### config.mk
export PLATFORM = ihp-sg13g2
export DESIGN_NAME = uart_tx_feeder
export DESIGN_NICKNAME = d
export VERILOG_FILES = /design/src/rtl/uart_tx_feeder.sv
export SDC_FILE = /design/constraint.sdc
export NUM_CORES = 1
export LEC_CHECK = 0
export CELL_PAD_IN_SITES_DETAIL_PLACEMENT = 1
export CELL_PAD_IN_SITES_GLOBAL_PLACEMENT = 1
export CORE_MARGIN = 18
export CORE_UTILIZATION = 54
export DETAILED_ROUTE_END_ITERATION = 10
export DONT_BUFFER_PORTS = 1
export GPL_TIMING_DRIVEN = 1
export PLACE_DENSITY_LB_ADDON = 0.3
export SYNTH_ARGS = -nofsm -noshare
export SYNTH_HDL_FRONTEND = slang
export SYNTH_SLANG_ARGS = --single-unit
### constraint.sdc
create_clock -name clk -period 1.53 [get_ports clk]
set_clock_uncertainty 0.05 [all_clocks]
set_input_delay 0.0765 -clock clk [delete_from_list [all_inputs] [get_ports clk]]
set_output_delay 0.0765 -clock clk [all_outputs]
set_load 0.005 [all_outputs]
### src/rtl/uart_tx_feeder.sv
// uart_tx_feeder: byte FIFO that feeds a UART transmitter one byte at a time.
//
// Ports:
//   clk      - single clock for all logic
//   srst_n   - asynchronous active-low reset
//   wr_en    - host write request
//   wr_data  - byte to enqueue
//   full     - FIFO holds DEPTH entries
//   empty    - FIFO holds no entries
//   count    - current occupancy
//   tx_start - level request to the transmitter, held until tx_done
//   tx_data  - byte presented to the transmitter, changes only on a pop
//   tx_done  - transmitter end-of-transmission level
//   ovf_clr  - clears the overflow flag
//   overflow - sticky flag set when a write is dropped
//
// Optional feature: define UART_TX_FEEDER_OVF_EN to enable the overflow flag.
// Without it, overflow is tied to 0 and ovf_clr is ignored.
//
// DEPTH must be a power of two in 4..256 so the pointers wrap naturally.

module uart_tx_feeder #(
  parameter int unsigned DEPTH  = 16,
  parameter int unsigned DATA_W = 8
) (
  input  logic                         clk,
  input  logic                         srst_n,
  input  logic                         wr_en,
  input  logic [DATA_W-1:0]            wr_data,
  output logic                         full,
  output logic                         empty,
  output logic [$clog2(DEPTH+1)-1:0]   count,
  output logic                         tx_start,
  output logic [DATA_W-1:0]            tx_data,
  input  logic                         tx_done,
  input  logic                         ovf_clr,
  output logic                         overflow
);

  localparam int unsigned AddrW = $clog2(DEPTH);
  localparam int unsigned CntW  = $clog2(DEPTH + 1);

  typedef enum logic [1:0] {StIdle, StSend, StRelease} state_e;

  state_e              state_q;
  logic [AddrW-1:0]    wr_ptr_q, rd_ptr_q;
  logic [CntW-1:0]     count_q;
  logic                tx_start_q;
  logic [DATA_W-1:0]   tx_data_q;
  logic [DATA_W-1:0]   mem [DEPTH];

  logic pop, push;

  assign count = count_q;
  assign empty = (count_q == '0);
  assign full  = (count_q == CntW'(DEPTH));

  // Only IDLE pops, so at most one byte is ever in flight.
  assign pop  = (state_q == StIdle) && !empty;
  // A pop in the same cycle frees a slot, so a full FIFO can still accept.
  assign push = wr_en && (!full || pop);

  // Storage is not reset; validity is tracked by the pointers and count.
  always_ff @(posedge clk) begin
    if (push) begin
      mem[wr_ptr_q] <= wr_data;
    end
  end

  always_ff @(posedge clk or negedge srst_n) begin
    if (!srst_n) begin
      wr_ptr_q <= '0;
      rd_ptr_q <= '0;
      count_q  <= '0;
    end else begin
      if (push) begin
        wr_ptr_q <= wr_ptr_q + AddrW'(1);
      end
      if (pop) begin
        rd_ptr_q <= rd_ptr_q + AddrW'(1);
      end
      unique case ({push, pop})
        2'b10:   count_q <= count_q + CntW'(1);
        2'b01:   count_q <= count_q - CntW'(1);
        default: count_q <= count_q;
      endcase
    end
  end

  // Handshake FSM with registered tx_start/tx_data.
  always_ff @(posedge clk or negedge srst_n) begin
    if (!srst_n) begin
      state_q    <= StIdle;
      tx_start_q <= 1'b0;
      tx_data_q  <= '0;
    end else begin
      unique case (state_q)
        StIdle: begin
          if (pop) begin
            tx_data_q  <= mem[rd_ptr_q];
            tx_start_q <= 1'b1;
            state_q    <= StSend;
          end
        end
        StSend: begin
          if (tx_done) begin
            tx_start_q <= 1'b0;
            state_q    <= StRelease;
          end
        end
        StRelease: begin
          // Wait for tx_done to drop so a long done level is not seen twice.
          if (!tx_done) begin
            state_q <= StIdle;
          end
        end
        default: begin
          tx_start_q <= 1'b0;
          state_q    <= StIdle;
        end
      endcase
    end
  end

  assign tx_start = tx_start_q;
  assign tx_data  = tx_data_q;

`ifdef UART_TX_FEEDER_OVF_EN
  logic overflow_q;
  logic drop;

  assign drop = wr_en && full && !pop;

  // Set has priority over a simultaneous clear.
  always_ff @(posedge clk or negedge srst_n) begin
    if (!srst_n) begin
      overflow_q <= 1'b0;
    end else if (drop) begin
      overflow_q <= 1'b1;
    end else if (ovf_clr) begin
      overflow_q <= 1'b0;
    end
  end

  assign overflow = overflow_q;
`else
  logic unused_ovf_clr;

  assign unused_ovf_clr = ovf_clr;
  assign overflow       = 1'b0;
`endif

endmodule

==> metrics, run 1 <==
maximum VDD drop 14.5 mV; WL final 24,900 um; critical path peak fanout 6; worst reg-to-reg path cell count 6; Num CTS Buffers 49; max-cap viol count 0; share of cells above drive strength 1 0.116; worst slew pin tran 336 ps; Hold Fails Final Rpt 0; Die H 193 um; die width 193 um; CP cell instances nor4_2 > buf_1 > and3_2 > nor3_1 > buf_1 > mux2_1; top cells by count, synth dfrbpq_1, mux2_1, mux4_1; Area Growth Syn to Fin 19.1%; hold path endpoint mem[5][1]$_DFFE_PP_; CTS sink count 152; DR pass1 iterations 4; CP arrival 1620 ps; routed wl Metal4 247 um; Ports 30; CORE AREA 24,200 um^2; #FFs+latches synth 152; max-fanout violation count 1; dpl cell area 13,800 um^2; Synth Warn # 1; Yosys top cell area share 0.562; H-tree lvl count 5; Mapped Cells 477; Logic pwr share 0.246; synthesized cell area 13,200 um^2; Synth Area per Inst 27.8 um^2; via count 4,325; CTS tree done; outcome finished with violations; # Taps 0; die area 37,100 um^2; worst reg2reg endpoint mem[13][4]$_DFFE_PP_; Starting Density 0.548; wire per inst 36.0 um; reg-to-reg startpoint count[0]$_DFFE_PN0P_; Post-Route Setup TNS 0 ps; remaining global-route overflow 0; Crit-path slowest cell and3_2; critical path class register to register; headroom to the max-slew limit 0.866; failing checks max-fanout violations; CP peak stage delay 230 ps; Clock power frac 0.254; Clock Latency Late Sink 370 ps; GR Util All Layers 0.0891; main area contributors after synthesis dfrbpq_1, mux2_1, mux4_1; initial antenna violation count 0; IO buf count 0; global-route wire length before repair 36,000 um; Synth area leader dfrbpq_1; Final min period 1420 ps; Sw Pwr 0.00382 W; Finish-stage setup viols 0; largest net degree at the start of global routing 25; hold crit path type primary input to register; prevailing post-synth register cell dfrbpq_1; finished layout cell area 15,800 um^2; share of power burned in registers 0.500; flop-to-flop setup slack 110 ps; Metal3 Wirelength 10,600 um; Buf/Inv on CP 2; CP required 1720 ps; fin crit share 0.931; Sw Share 0.215; worst min-delay path startpoint wr_en; Pwr per Cell Area 1130 nW/um^2; Inserted Diodes 0; detailed placer's ending HPWL 16,000 um; Critical Path Sink Type register; initial DRC count 229; CP Launch Type register; global placer's final weighted congestion 0.446; Post-DRT Antenna Nets 0; fmax 0.702 GHz; most used cell, CP buf_1; Site Rows 41; CTS root buf buf_8; Internal 0.0140 W; most frequent cell after synthesis dfrbpq_1; kind of cell adding the most delay to the critical path simple AND/OR/NAND/NOR gates; unique cell type count in the Yosys netlist 35; wl on Metal2 14,100 um; vias in the first global route 4,679; Via density 6.26; nets@finish 698; leakage 587 nW; Seq/Total Area, Yosys 0.562; Final Max Slew Viols 0; clk slew on worst S/H paths 30 ps; Hold Path Cell Cnt 4; DRC errors left 0; CTS max path bufs 3
[flip-flops by register name, summed over array words and instances (netlist names)]
signal and count:
count 5, rd_ptr_q 4, mem 128, state_q 2, tx_start 1, tx_data 8
wr_ptr_q 4
[cells in the final DEF, fill, tap and decap left out, drive strengths merged, types with 3 or more instances in the layout]
master and n:
mux2 138, dlygate4sd3 11, xnor2 10, mux4 40
nor2 10, dfrbpq 152, a21oi 6, nand3 15
inv 12, tiehi 128, buf 125, nand2 7
and2 4, nor2b 4, nor3 9, nand4 3
[worst min-delay path: stages]
cell and delay (ps):
nand2_1 30, nor2_1 70, nand3_1 110, mux2_1 120
[kinds of logic after synthesis]
group | count (synthesis) | share of synthesized area
buffers and inverters | 61 | 0.0678
AND/OR/NAND/NOR | 61 | 0.0426
multiplexers | 178 | 0.304
other | 2 | 0.00110
flip-flops | 152 | 0.562
XOR/XNOR | 12 | 0.0132
AO/OA/AOI/OAI | 11 | 0.00849
[through the flow]
| step | cells | power, W | hold slack, ps | setup WS [ps] | util |
|---|---|---|---|---|---|
| final | 691 | 0.0178 | 38.8 | 106 | 0.652 |
| after global routing | 691 | 0.0184 | 41.2 | -5.23 | 0.652 |
| after CTS | 665 | 0.0178 | 16.9 | 27.3 | 0.644 |
| after detailed placement | 597 | 0.0131 | 133 | 56.4 | 0.573 |
| after global placement | 597 | 0.0129 | 128 | 111 | 0.573 |
| after floorplan | 604 | 0.0122 | 123 | 196 | - |
[power groups by stage]
stage          combinational, W  sequential [W]  clock (W)
2_1_floorplan           0.00370         0.00853          0
3_5_place_dp            0.00422         0.00891          0
5_1_grt                 0.00466         0.00903    0.00472
6_report                0.00437         0.00889    0.00451
3_3_place_gp            0.00411         0.00881          0
4_1_cts                 0.00435         0.00889    0.00452
[per-layer routing]
| layer | global-route usage | vias to the layer above | share of wire |
|---|---|---|---|
| Metal5 | 0 | - | 0 |
| Metal4 | 0 | 0 | 0.0099 |
| Metal2 | 0.229 | 2088 | 0.57 |
| Metal3 | 0.137 | 40 | 0.42 |
| Metal1 | - | 2197 | - |
[cell type report]
class / instances / area [um^2]
clock inverters: 8 / 43.5
inverters: 4 / 21.8
flip-flops and latches: 152 / 7450
clock buffers: 49 / 1500
multi-input cells: 262 / 4890
fillers: 1278 / 8410
repair buffers: 87 / 927
tie cells: 129 / 936
[worst max-delay path by stage]
stage	startpoint	to	slack, ps	cells after the start
6_report	count[0]$_DFFE_PN0P_	mem[13][4]$_DFFE_PP_	110	6
5_1_grt	count[0]$_DFFE_PN0P_	mem[6][2]$_DFFE_PP_	-5	6
4_1_cts	state_q[0]$_DFFE_PN0P_	mem[3][2]$_DFFE_PP_	30	6
3_5_place_dp	state_q[0]$_DFFE_PN0P_	mem[3][2]$_DFFE_PP_	60	6
3_3_place_gp	state_q[0]$_DFFE_PN0P_	mem[10][2]$_DFFE_PP_	110	5
2_1_floorplan	count[0]$_DFFE_PN0P_	mem[0][0]$_DFFE_PP_	200	8
[repair_timing]
item	in CTS	in global routing
hold buffers	11	0
setup buffers	0	2
setup endpoints to repair	0	50
endpoints found under the hold margin	164	0
resized for setup	0	4
Power figures use the tool's default switching activity.
==> run 2: changes to the inputs <==
--- a/config.mk
+++ b/config.mk
@@ -7,7 +7,7 @@
 export LEC_CHECK = 0
 export CELL_PAD_IN_SITES_DETAIL_PLACEMENT = 1
 export CELL_PAD_IN_SITES_GLOBAL_PLACEMENT = 1
-export CORE_MARGIN = 18
+export CORE_MARGIN = 20
 export CORE_UTILIZATION = 54
 export DETAILED_ROUTE_END_ITERATION = 10
 export DONT_BUFFER_PORTS = 1
==> run 2 against run 1 <==
The flow still finishes with violations (max-fanout violations). Clock-buffer cell count did not move. Critical path depth did not move. Sequential power barely moved. Maximum frequency rose by 0.33%. Combinational power fell by 3%. Core utilization rose by 0.82 points. Sequential share of layout area rose by 0.57 points. First-iteration DRC count fell by 10%. Clock power barely moved. Via count fell by 2.7%. Routed wire length fell by 2.2%. Global-route usage fell by 0.63 points. Critical path type unchanged. Highest routed layer is now Metal5.
==> metrics, run 2 (synthesis gave the netlist of run 1 again) <==
outcome finished with violations; failing checks max-fanout violations; Clock power frac 0.255 (about the same); Starting Density 0.561 (+0.0137); Final min period 1420 ps (-4.69 ps); GR Util All Layers 0.0829 (-0.00626); commonest non-fill, non-tap cell in the layout dfrbpq_1; max-fanout violation count 1 (unchanged); Via density 6.22 (-0.57%); headroom to the max-slew limit 0.865 (-0.00113); CP Launch Type register; largest net degree at the start of global routing 25 (unchanged); DR pass1 iterations 4 (unchanged); Post-DRT Antenna Nets 0 (unchanged); hold crit path type primary input to register; max-cap viol count 0 (unchanged); Final Max Slew Viols 0 (unchanged); Die H 197 um (+2.1%); CP peak stage delay 240 ps (about the same); max reg flops 128 (unchanged); CTS sink count 152 (unchanged); wire per inst 36.0 um (about the same); Finish-stage setup viols 0 (unchanged); via count 4,207 (-2.7%); worst setup margin 111 ps (+4.69 ps); Inserted Diodes 0 (unchanged); Critical Path Sink Type register; Crit-path slowest cell dfrbpq_1; IO buf count 0 (unchanged); Logic pwr share 0.241 (-0.005); H-tree lvl count 5 (unchanged); global-route wire length before repair 35,500 um (-1.4%); critical path class register to register; share of power burned in registers 0.504 (+0.004); worst reg2reg endpoint mem[2][2]$_DFFE_PP_; footprint of the multi-input gates 4880 um^2 (-0.15%); commonest non-fill, non-tap cells in the layout dfrbpq_1, mux2_1, tiehi; clk slew on worst S/H paths 30 ps (about the same); CP cell instances or2_2 > nand3_1 > buf_2 > nand3_1 > buf_2 > mux2_1; finished layout cell area 15,600 um^2 (-1.2%); Num CTS Buffers 49 (unchanged); fmax 0.705 GHz (+0.33%); DRC errors left 0 (unchanged); post-place setup slack 65.8 ps (+9.39 ps); die area 38,600 um^2 (+4.2%); WL final 24,300 um (-2.2%); hold path endpoint mem[13][4]$_DFFE_PP_; Site Rows 40 (-2.4%); Clock Latency Late Sink 380 ps (about the same); die width 197 um (+2.1%); leakage 561 nW (-4.6%); worst slew pin tran 339 ps (+2.84 ps); global placer's final weighted congestion 0.470 (+5.4%); CTS max path bufs 3 (unchanged); # Taps 0 (unchanged); Hold Fails Final Rpt 0 (unchanged); final hold slack 106 ps (+66.9 ps); initial DRC count 206 (-10%); Buf/Inv on CP 2 (unchanged); dpl cell area 13,600 um^2 (-1.6%); reg-to-reg startpoint state_q[0]$_DFFE_PN0P_; maximum VDD drop 10.9 mV (-25%); CTS root buf buf_8; fillcell total 1,246 (-2.5%); Reg with most FFs mem; Ports 30 (unchanged); CP required 1730 ps (about the same); CP arrival 1620 ps (about the same); nets@finish 683 (-2.1%); worst min-delay path startpoint wr_en; Pwr per Cell Area 1130 nW/um^2 (+0.29%); Sw Pwr 0.00374 W (-2.0%); Area Growth Syn to Fin 17.7%; Sw Share 0.213 (-0.00237); worst reg-to-reg path cell count 6 (unchanged); detailed placer's ending HPWL 15,200 um (-4.9%); CORE AREA 23,600 um^2 (-2.4%); Internal 0.0139 W (-0.64%); flop-to-flop setup slack 110 ps (about the same); CTS tree done; Seq. cell area 7450 um^2 (about the same); fin crit share 0.928 (-0.00306); kind of cell adding the most delay to the critical path simple AND/OR/NAND/NOR gates; remaining global-route overflow 0 (unchanged); initial antenna violation count 0 (unchanged); critical path peak fanout 8 (+2); share of cells above drive strength 1 0.123 (+0.00701); vias in the first global route 4,569 (-2.4%); Hold Path Cell Cnt 4 (unchanged)
-- run 2: per-layer routing --
layer	share of wire	wire [um]	up-vias	global-route usage
Metal5	0.00012	3	-	0
Metal4	0.011	256	2	0
Metal3	0.43	10500	37	0.128
Metal2	0.56	13500	2010	0.213
Metal1	-	-	2158	-
-- run 2: per-stage QoR --
step	TNS, ps	utilization	power, W	cells
finish	0	0.660	0.0176	676
floorplan	0	-	0.0122	604
detailed placement	0	0.577	0.0130	585
global placement	0	0.577	0.0128	585
CTS	0	0.651	0.0176	653
global route	-9.19	0.660	0.0182	676
-- run 2: how the worst max path moves through the flow --
| stage | startpoint | to | cells after the start |
|---|---|---|---|
| floorplan | count[0]$_DFFE_PN0P_ | mem[0][0]$_DFFE_PP_ | 8 |
| global placement | state_q[0]$_DFFE_PN0P_ | mem[7][5]$_DFFE_PP_ | 4 |
| detailed placement | state_q[0]$_DFFE_PN0P_ | mem[7][6]$_DFFE_PP_ | 4 |
| CTS | state_q[0]$_DFFE_PN0P_ | mem[7][6]$_DFFE_PP_ | 4 |
| global route | state_q[0]$_DFFE_PN0P_ | mem[2][0]$_DFFE_PP_ | 6 |
| finish | state_q[0]$_DFFE_PN0P_ | mem[2][2]$_DFFE_PP_ | 6 |
-- run 2: power groups by stage --
| stage | registers, W | clock network (W) | logic (W) |
|---|---|---|---|
| floorplan | 0.00853 | 0 | 0.00370 |
| global placement | 0.00881 | 0 | 0.00399 |
| detailed placement | 0.00891 | 0 | 0.00410 |
| CTS | 0.00889 | 0.00452 | 0.00422 |
| global route | 0.00903 | 0.00471 | 0.00451 |
| finish | 0.00887 | 0.00448 | 0.00425 |
-- run 2: cell type report --
type,count,share of cell area
sequential,152,0.478
multi-input combinational,262,0.313
clock buffer,49,0.0966
tie,129,0.0601
timing repair buffer,72,0.0478
clock inverter,8,0.00280
inverter,4,0.00140
-- run 2: timing repair --
| item | in CTS | in global routing |
|---|---|---|
| setup endpoints to repair | 0 | 73 |
| resized for setup | 0 | 12 |
| hold endpoints to repair | 164 | 0 |
| hold buffers | 11 | 0 |
| setup buffers | 0 | 2 |
-- run 2: tightest hold or removal path, stage by stage --
cell     delay (ps)
nand3_1          70
nor3_1           80
buf_2           130
mux2_1          120
==> run 3: changes to the inputs <==
--- a/config.mk
+++ b/config.mk
@@ -5,10 +5,11 @@
 export SDC_FILE = /design/constraint.sdc
 export NUM_CORES = 1
 export LEC_CHECK = 0
+export ABC_AREA = 1
 export CELL_PAD_IN_SITES_DETAIL_PLACEMENT = 1
 export CELL_PAD_IN_SITES_GLOBAL_PLACEMENT = 1
 export CORE_MARGIN = 20
-export CORE_UTILIZATION = 54
+export CORE_UTILIZATION = 50
 export DETAILED_ROUTE_END_ITERATION = 10
 export DONT_BUFFER_PORTS = 1
 export GPL_TIMING_DRIVEN = 1
==> run 3 against run 2 <==
The run still ends with max-fanout violations unresolved. Clock power is essentially flat. Hold slack lost 84 ps. Cell area grew 2.8%. Combinational power is essentially flat. Setup slack lost 87 ps. Clock-buffer cell count is the same. Maximum frequency shrank 5.8%. Synthesized cell count grew 66%. Core utilization shrank 3.9 points. Die area grew 6.1%. Largest cell class unchanged.
==> metrics, run 3 <==
largest net degree at the start of global routing 25 (unchanged); Die H 202 um (+3.0%); via count 6,235 (+48%); leakage 599 nW (+6.8%); Crit-path slowest cell nand3_1; clk slew on worst S/H paths 30 ps (about the same); worst slew pin tran 307 ps (-32.4 ps); Finish-stage setup viols 0 (unchanged); Area Growth Syn to Fin 21.3%; Synth Warn # 1 (unchanged); WL final 28,900 um (+19%); #FFs+latches synth 152 (unchanged); final cell count without fillers 1,038 (+54%); wire per inst 27.8 um (-23%); CTS tree done; max-fanout violation count 1 (unchanged); die area 41,000 um^2 (+6.1%); Hold Fails Final Rpt 0 (unchanged); DRC errors left 0 (unchanged); global placer's final weighted congestion 0.537 (+14%); kind of cell adding the most delay to the critical path simple AND/OR/NAND/NOR gates; fillcell total 1,690 (+36%); Seq/Total Area, Yosys 0.564 (+0.00179); Pwr per Cell Area 1080 nW/um^2 (-4.2%); Post-DRT Antenna Nets 0 (unchanged); total chip power 0.0173 W (-1.5%); initial antenna violation count 0 (unchanged); failing checks max-fanout violations; Buf/Inv on CP 2 (unchanged); hold crit path type primary input to register; max-cap viol count 0 (unchanged); critical path peak fanout 8 (unchanged); CP peak stage delay 300 ps (+60 ps); Inserted Diodes 0 (unchanged); top cells by count, synth nand2_1, o21ai_1, dfrbpq_1; Final Max Slew Viols 0 (unchanged); maximum VDD drop 77.8 mV (+620%); die width 202 um (+3.0%); CORE AREA 25,800 um^2 (+9.2%); CP Launch Type register; Final min period 1510 ps (+86.8 ps); Site Rows 42 (+5.0%); Post-Route Setup TNS 0 ps (unchanged); worst setup margin 23.9 ps (-86.8 ps); CTS root buf buf_8; Synth area leader dfrbpq_1; final hold slack 21.6 ps (-84.0 ps); remaining global-route overflow 0 (unchanged); Clock Latency Late Sink 370 ps (about the same); Ports 30 (unchanged); Reg with most FFs mem; detailed placer's ending HPWL 20,600 um (+35%); CP arrival 1690 ps (+70 ps); DR pass1 iterations 5 (+1); Synth Area per Inst 16.6 um^2 (-40%); synthesized cell area 13,200 um^2 (-0.32%); share of cells above drive strength 1 0.0973 (-0.0255); vias in the first global route 6,490 (+42%); initial DRC count 448 (+120%); commonest non-fill, non-tap cell in the layout nand2_1; fin crit share 0.984 (+0.0567); unique cell type count in the Yosys netlist 27 (-23%); fmax 0.664 GHz (-5.8%); prevailing post-synth register cell dfrbpq_1; GR Util All Layers 0.0920 (+0.00907); Yosys top cell area share 0.564 (+0.00179); H-tree lvl count 5 (unchanged); IO buf count 0 (unchanged); commonest non-fill, non-tap cells in the layout nand2_1, o21ai_1, dfrbpq_1; post-place setup slack -55.1 ps (-121 ps); outcome finished with violations; CP cell instances nor2_2 > inv_2 > nand2_2 > nand2_2 > nor2_2 > nand3_1 > buf_2 > o21ai_1; CP required 1720 ps (about the same); max reg flops 128 (unchanged); CTS sink count 152 (unchanged); Num CTS Buffers 49 (unchanged); Critical Path Sink Type register; placed cells 957 (+64%); Via density 6.01 (-3.5%); # Taps 0 (unchanged); Starting Density 0.512 (-0.0489); main area contributors after synthesis dfrbpq_1, o21ai_1, nand2_1; most frequent cell after synthesis nand2_1; Mapped Cells 794 (+66%); nets@finish 1,045 (+53%); CTS max path bufs 3 (unchanged); headroom to the max-slew limit 0.878 (+0.0129); critical path class register to register; global-route wire length before repair 43,900 um (+24%)
-- run 3: where the power goes --
part           internal, W  switching (W)
registers          0.00786       0.000711
clock network      0.00311        0.00140
logic              0.00155        0.00271
total               0.0125        0.00482
-- run 3: final cells by class --
type,count,area (um^2),area share
Sequential cell,152,7450,0.465
Timing Repair Buffer,123,1140,0.0710
Multi-Input combinational cell,544,4760,0.297
Clock buffer,49,1500,0.0939
Clock inverter,8,43.5,0.00272
Inverter,33,183,0.0114
Tie cell,129,936,0.0585
-- run 3: logic make-up after synthesis --
group                  Yosys count  share of synthesized area
other                            2                    0.00110
AO/OA/AOI/OAI                  221                      0.160
flip-flops                     152                      0.564
XOR/XNOR                         6                    0.00660
buffers and inverters           96                     0.0744
AND/OR/NAND/NOR                317                      0.194
-- run 3: stage by stage --
stage               instance area (um^2)  utilization
global route                       16000        0.622
CTS                                15800        0.615
finish                             16000        0.622
global placement                   14200        0.549
floorplan                          14100            -
detailed placement                 14200        0.549
-- run 3: final timing paths --
| kind | start | to | slack (ps) | depth (start not counted) |
|---|---|---|---|---|
| min in group asynchronous | srst_n | wr_ptr_q[2]$_DFFE_PN0P_ | 440 | 2 |
| worst max register to register | state_q[0]$_DFFE_PN0P_ | mem[2][6]$_DFFE_PP_ | 20 | 8 |
| worst min-delay path | wr_data[1] | mem[5][1]$_DFFE_PP_ | 20 | 2 |
| worst max-delay path | state_q[0]$_DFFE_PN0P_ | mem[2][6]$_DFFE_PP_ | 20 | 8 |
| worst min register to register | mem[6][2]$_DFFE_PP_ | mem[6][2]$_DFFE_PP_ | 240 | 2 |
| max in group asynchronous | srst_n | rd_ptr_q[1]$_DFFE_PN0P_ | 520 | 4 |
-- run 3: metal layers --
layer | vias to the layer above | routed length [um] | track usage
Metal4 | 3 | 978 | 0.000215
Metal5 | - | 7 | 0
Metal2 | 2941 | 15600 | 0.234
Metal3 | 158 | 12300 | 0.144
Metal1 | 3133 | - | -
-- run 3: repair_timing --
item,4_1_cts,5_1_grt
setup buffers,0,11
pin swaps,0,9
endpoints found under the hold margin,56,0
hold buffers,9,0
gates resized for setup,1,9
setup endpoints to repair,25,58
